$ cat config.mk
export PLATFORM = ihp-sg13g2
export DESIGN_NAME = reg_to_obi
export DESIGN_NICKNAME = d
export VERILOG_FILES = /design/src/rtl/obi_pkg.sv /design/src/rtl/reg_pkg.sv /design/src/rtl/reg_to_obi.sv
export SDC_FILE = /design/constraint.sdc
export NUM_CORES = 1
export LEC_CHECK = 0
export ABC_CLOCK_PERIOD_IN_PS = 2300
export BUFFER_PORTS_ARGS = -buffer_cell sg13g2_buf_2
export CAP_MARGIN = 5
export CORE_UTILIZATION = 53
export DETAILED_ROUTE_END_ITERATION = 16
export PLACE_DENSITY = 0.87
export SLEW_MARGIN = 20
export SYNTH_ARGS = -nofsm -noshare
export SYNTH_HDL_FRONTEND = slang
export SYNTH_SLANG_ARGS = --single-unit
$ cat constraint.sdc
create_clock -name clk_i -period 2.3 [get_ports clk_i]
set_input_delay 0.115 -clock clk_i [delete_from_list [all_inputs] [get_ports clk_i]]
set_output_delay 0.115 -clock clk_i [all_outputs]
set_load 0.02 [all_outputs]
$ cat src/rtl/obi_pkg.sv
// OBI master request/response types for the system crossbar.
package obi_pkg;

  typedef struct packed {
    logic        req;
    logic        we;
    logic [3:0]  be;
    logic [31:0] addr;
    logic [31:0] wdata;
  } obi_req_t;

  typedef struct packed {
    logic        gnt;
    logic        rvalid;
    logic [31:0] rdata;
  } obi_resp_t;

endpackage

$ cat src/rtl/reg_pkg.sv
// Register-port request/response types shared by upstream initiators.
package reg_pkg;

  typedef struct packed {
    logic        valid;
    logic        write;
    logic [31:0] addr;
    logic [31:0] wdata;
    logic [3:0]  wstrb;
  } reg_req_t;

  typedef struct packed {
    logic        ready;
    logic [31:0] rdata;
    logic        error;
  } reg_rsp_t;

endpackage

$ cat src/rtl/reg_to_obi.sv
// Bridges a single-outstanding register port onto an OBI master, with an
// optional grant timeout that completes the access with an error.
//
// state | meaning
// IDLE  | waiting for reg_req_i.valid; captures the request
// REQ   | OBI req held; waiting for gnt or timeout
// RESP  | grant taken; waiting for rvalid (no timeout here)
// DONE  | reg_rsp_o.ready pulsed for this one cycle
module reg_to_obi #(
  parameter int TIMEOUT_CYCLES = 255,
  parameter int TW             = 8
) (
  input  logic                clk_i,
  input  logic                rst_i,
  input  reg_pkg::reg_req_t   reg_req_i,
  output reg_pkg::reg_rsp_t   reg_rsp_o,
  output obi_pkg::obi_req_t   obi_req_o,
  input  obi_pkg::obi_resp_t  obi_resp_i
);

  typedef enum logic [1:0] {IDLE, REQ, RESP, DONE} state_t;

  localparam bit            TO_EN    = (TIMEOUT_CYCLES != 0);
  localparam logic [TW-1:0] CNT_LAST = TW'(TIMEOUT_CYCLES - 1);
  localparam logic [TW-1:0] CNT_MAX  = {TW{1'b1}};

  state_t             state_q, state_d;
  logic [TW-1:0]      cnt_q, cnt_d;
  obi_pkg::obi_req_t  obi_q, obi_d;
  reg_pkg::reg_rsp_t  rsp_q, rsp_d;

  always_ff @(posedge clk_i) begin
    if (rst_i) begin
      state_q <= IDLE;
      cnt_q   <= '0;
      obi_q   <= '0;
      rsp_q   <= '0;
    end else begin
      state_q <= state_d;
      cnt_q   <= cnt_d;
      obi_q   <= obi_d;
      rsp_q   <= rsp_d;
    end
  end

  always_comb begin
    state_d       = state_q;
    cnt_d         = cnt_q;
    obi_d         = obi_q;
    rsp_d         = rsp_q;
    rsp_d.ready   = 1'b0;
    case (state_q)
      IDLE: begin
        if (reg_req_i.valid) begin
          obi_d.req   = 1'b1;
          obi_d.we    = reg_req_i.write;
          obi_d.be    = reg_req_i.wstrb;
          obi_d.addr  = reg_req_i.addr & 32'hFFFF_FFFC;
          obi_d.wdata = reg_req_i.wdata;
          cnt_d       = '0;
          state_d     = REQ;
        end
      end
      REQ: begin
        // A grant in the same cycle the count expires still wins.
        if (obi_resp_i.gnt) begin
          obi_d.req = 1'b0;
          state_d   = RESP;
        end else if (TO_EN && (cnt_q == CNT_LAST)) begin
          obi_d.req   = 1'b0;
          rsp_d.rdata = 32'h0;
          rsp_d.error = 1'b1;
          rsp_d.ready = 1'b1;
          state_d     = DONE;
        end else if (cnt_q != CNT_MAX) begin
          cnt_d = cnt_q + 1'b1;
        end
      end
      RESP: begin
        if (obi_resp_i.rvalid) begin
          rsp_d.rdata = obi_resp_i.rdata;
          rsp_d.error = 1'b0;
          rsp_d.ready = 1'b1;
          state_d     = DONE;
        end
      end
      DONE: begin
        state_d = IDLE;
      end
      default: begin
        state_d = IDLE;
      end
    endcase
  end

  assign obi_req_o = obi_q;
  assign reg_rsp_o = rsp_q;

endmodule
==> flow_summary.json <==
{
  "outcome": "complete, but fails checks",
  "violations": "fanout limit",
  "finClkSkew_ns": 0.009326,
  "start_util_pct": 54.60,
  "synth_seq_area_share_pct": 63.09,
  "syn_area_um2": 8696,
  "num_rows": 33,
  "clk_pin_slew_ns": 0.04,
  "fin_crit_ns": 1.527,
  "synth_cells": 479,
  "drive_gt1_share_pct": 24.76,
  "grtUsagemetal4_pct": 1.724,
  "endpoint_kind": "flop",
  "place.gp.congestion": 0.5158,
  "grt_overflow": 0,
  "grt_util_metal2_pct": 36.37,
  "setup_viol": 0,
  "drv_fanout": 1,
  "final_area_um2": 13390,
  "fmax_ghz": 0.6550,
  "core_um2": 15930,
  "grt_util_metal3_pct": 15.81,
  "dpl-instance-area_um2": 11380,
  "tightest_slew_ns": 0.3677,
  "drc": 0,
  "die_w_um": 163.1,
  "synth.area.top_cells": "dfrbpq_1 63%, nand2_1 11%, a21oi_1 8.1%, a21o_1 4.7%, and2_1 3.8%",
  "fin_nets": 1029,
  "cts_buffers": 17,
  "drt-initial-drc-count": 418,
  "viasPerCell": 5.534,
  "crit_required_ns": 2.52,
  "rsz0062_at_grt": "no",
  "hold_viol": 0,
  "place_inst": 805,
  "crit_fanout": 8,
  "crit_type": "reg -> reg",
  "antenna_found_initial": 0,
  "fill_cells": 516,
  "post_drt_wl_per_cell_um": 27.62,
  "fin_cells": 921,
  "clockBufferDepth": 2,
  "place_hpwl_mm": 16.34,
  "critPathMaxStageDelay_ns": 0.22,
  "grt_max_degree": 17,
  "nWellTaps": 0,
  "finalSetupTns_ns": 0,
  "crit_chain": "nand4_1 > or2_1 > nor4_2 > nor3_2 > buf_1 > buf_1 > a21o_1",
  "synth_seq_cells": 112,
  "cp_slowest_cell": "dfrbpq_1",
  "root_buffer": "buf_4",
  "start_kind": "flop",
  "cp_common_cell": "buf_1",
  "post-route-period-util_pct": 66.38,
  "synth_cell_type_count": 26,
  "grt.total_usage_pct": 12.81,
  "drv_slew": 0,
  "hold_path.class": "in -> reg",
  "crit_arrival_ns": 1.75,
  "p_leak_nw": 282.9,
  "grt_pass1_wl_mm": 37.56,
  "syn2layout_area_growth_pct": 53.97,
  "grt_pass1_vias": 5024,
  "dieArea_um2": 26600,
  "totalPowerFinal_mw": 4.279,
  "vias": 5097,
  "cap_violations": 0,
  "num_antenna_cells": 0,
  "busiest_layer": "Metal2",
  "yosysTopAreaCell": "dfrbpq_1",
  "clock_latency_ns": 0.34,
  "powerDensity_nw_per_um2": 319.6,
  "ir_worst_vdd_uv": 6048,
  "cts_htree_levels": 4,
  "cts_tree": "built",
  "slew_headroom_pct": 85.34,
  "synth.avg_cell_area_um2": 18.16,
  "cts.sinks": 112,
  "pin_count": 210,
  "antenna_left": 0,
  "synth_top_area_share_pct": 63.09,
  "finalWirelength_mm": 25.44,
  "drtPass1Iterations": 5,
  "die_h_um": 163.1,
  "ys.warnings.count": 1,
  "port_buffers": 205
}
[state kept, by name, indices dropped and copies added, names as in the netlist]
signal and cells:
cnt_q 8, reg_rsp_o 34, state_q 2, obi_req_o 68
[path summary, 6_finish.rpt]
kind                  start            end  slack [ns]  cells after the start
max                cnt_q[4]  reg_rsp_o[22]        0.77                      7
min          obi_resp_i[32]     state_q[0]        0.02                      3
max reg2reg        cnt_q[4]  reg_rsp_o[22]        0.77                      7
min reg2reg   obi_req_o[25]  obi_req_o[25]        0.30                      2
[layer usage]
metal | vias up | part of all wire, % | wire, um
Metal1 | 2432 | - | -
Metal2 | 2395 | 56 | 14230
Metal3 | 266 | 36 | 9058
Metal4 | 4 | 8.3 | 2107
Metal5 | - | 0.17 | 42
[per-stage QoR]
step / setup WS [ns] / utilization [%] / hold slack, ns
after floorplan: 1.151 / - / 0.2208
after global placement: 0.8356 / 71.46 / 0.2615
after detailed placement: 0.7866 / 71.46 / 0.2598
after CTS: 0.7815 / 83.56 / 0.0009559
after global routing: 0.6491 / 84.07 / 0.01481
final: 0.7733 / 84.07 / 0.02424
[Yosys cell counts (all sizes together)]
master  count
a21o       32
a21oi      79
and2       36
buf        34
dfrbpq    112
inv         4
mux2        1
nand2     135
nand2b      3
nand3       3
nand3b      3
nand4       2
nor2       15
nor2b       3
nor3        3
nor4        1
o21ai       8
or2         2
or4         1
tiehi       1
tielo       1
[layout by cell type (no fill, tap or decap), types with 4 or more instances in the layout]
master and count:
a21o_1 32, dlygate4sd3_1 99, inv_1 4, nand2_1 135
nor2_1 15, and2_1 36, buf_2 207, buf_8 16
o21ai_1 8, buf_1 41, dfrbpq_1 112, tiehi 112
a21oi_1 78
[power by group]
| group | internal (mW) | switching [mW] |
|---|---|---|
| clock | 0.525 | 0.456 |
| combinational | 0.239 | 0.274 |
| sequential | 2.75 | 0.0355 |
[worst max-delay path, delay by kind of cell (launching register included)]
kind	cells	cell delay [ns]
simple gates	4	0.70
compound gates	1	0.16
buf+inv	2	0.33
flops	1	0.22
[logic make-up (layout without fill, tap and decap cells)]
logic type,after synthesis,in the layout,share of synthesized area (%)
other cells,2,114,0.1669
simple gates,207,207,18.99
flops,112,112,63.09
buf+inv,38,368,3.735
compound gates,119,119,13.81
mux,1,1,0.2086
[final cells by class]
cell class	instances	area, um2	share of cell area (%)
Multi-Input combinational cell	327	2870	21.44
Sequential cell	112	5487	40.98
Inverter	4	21.77	0.1626
Tie cell	114	827.4	6.179
Timing Repair Buffer	347	3792	28.32
Clock buffer	17	391.9	2.927
[what timing repair did]
item	4_1_cts	5_1_grt
gates resized for setup	0	0
endpoints found under the hold margin	94	5
setup buffers	0	0
hold buffers	94	5
(Power assumes the default switching activity.)
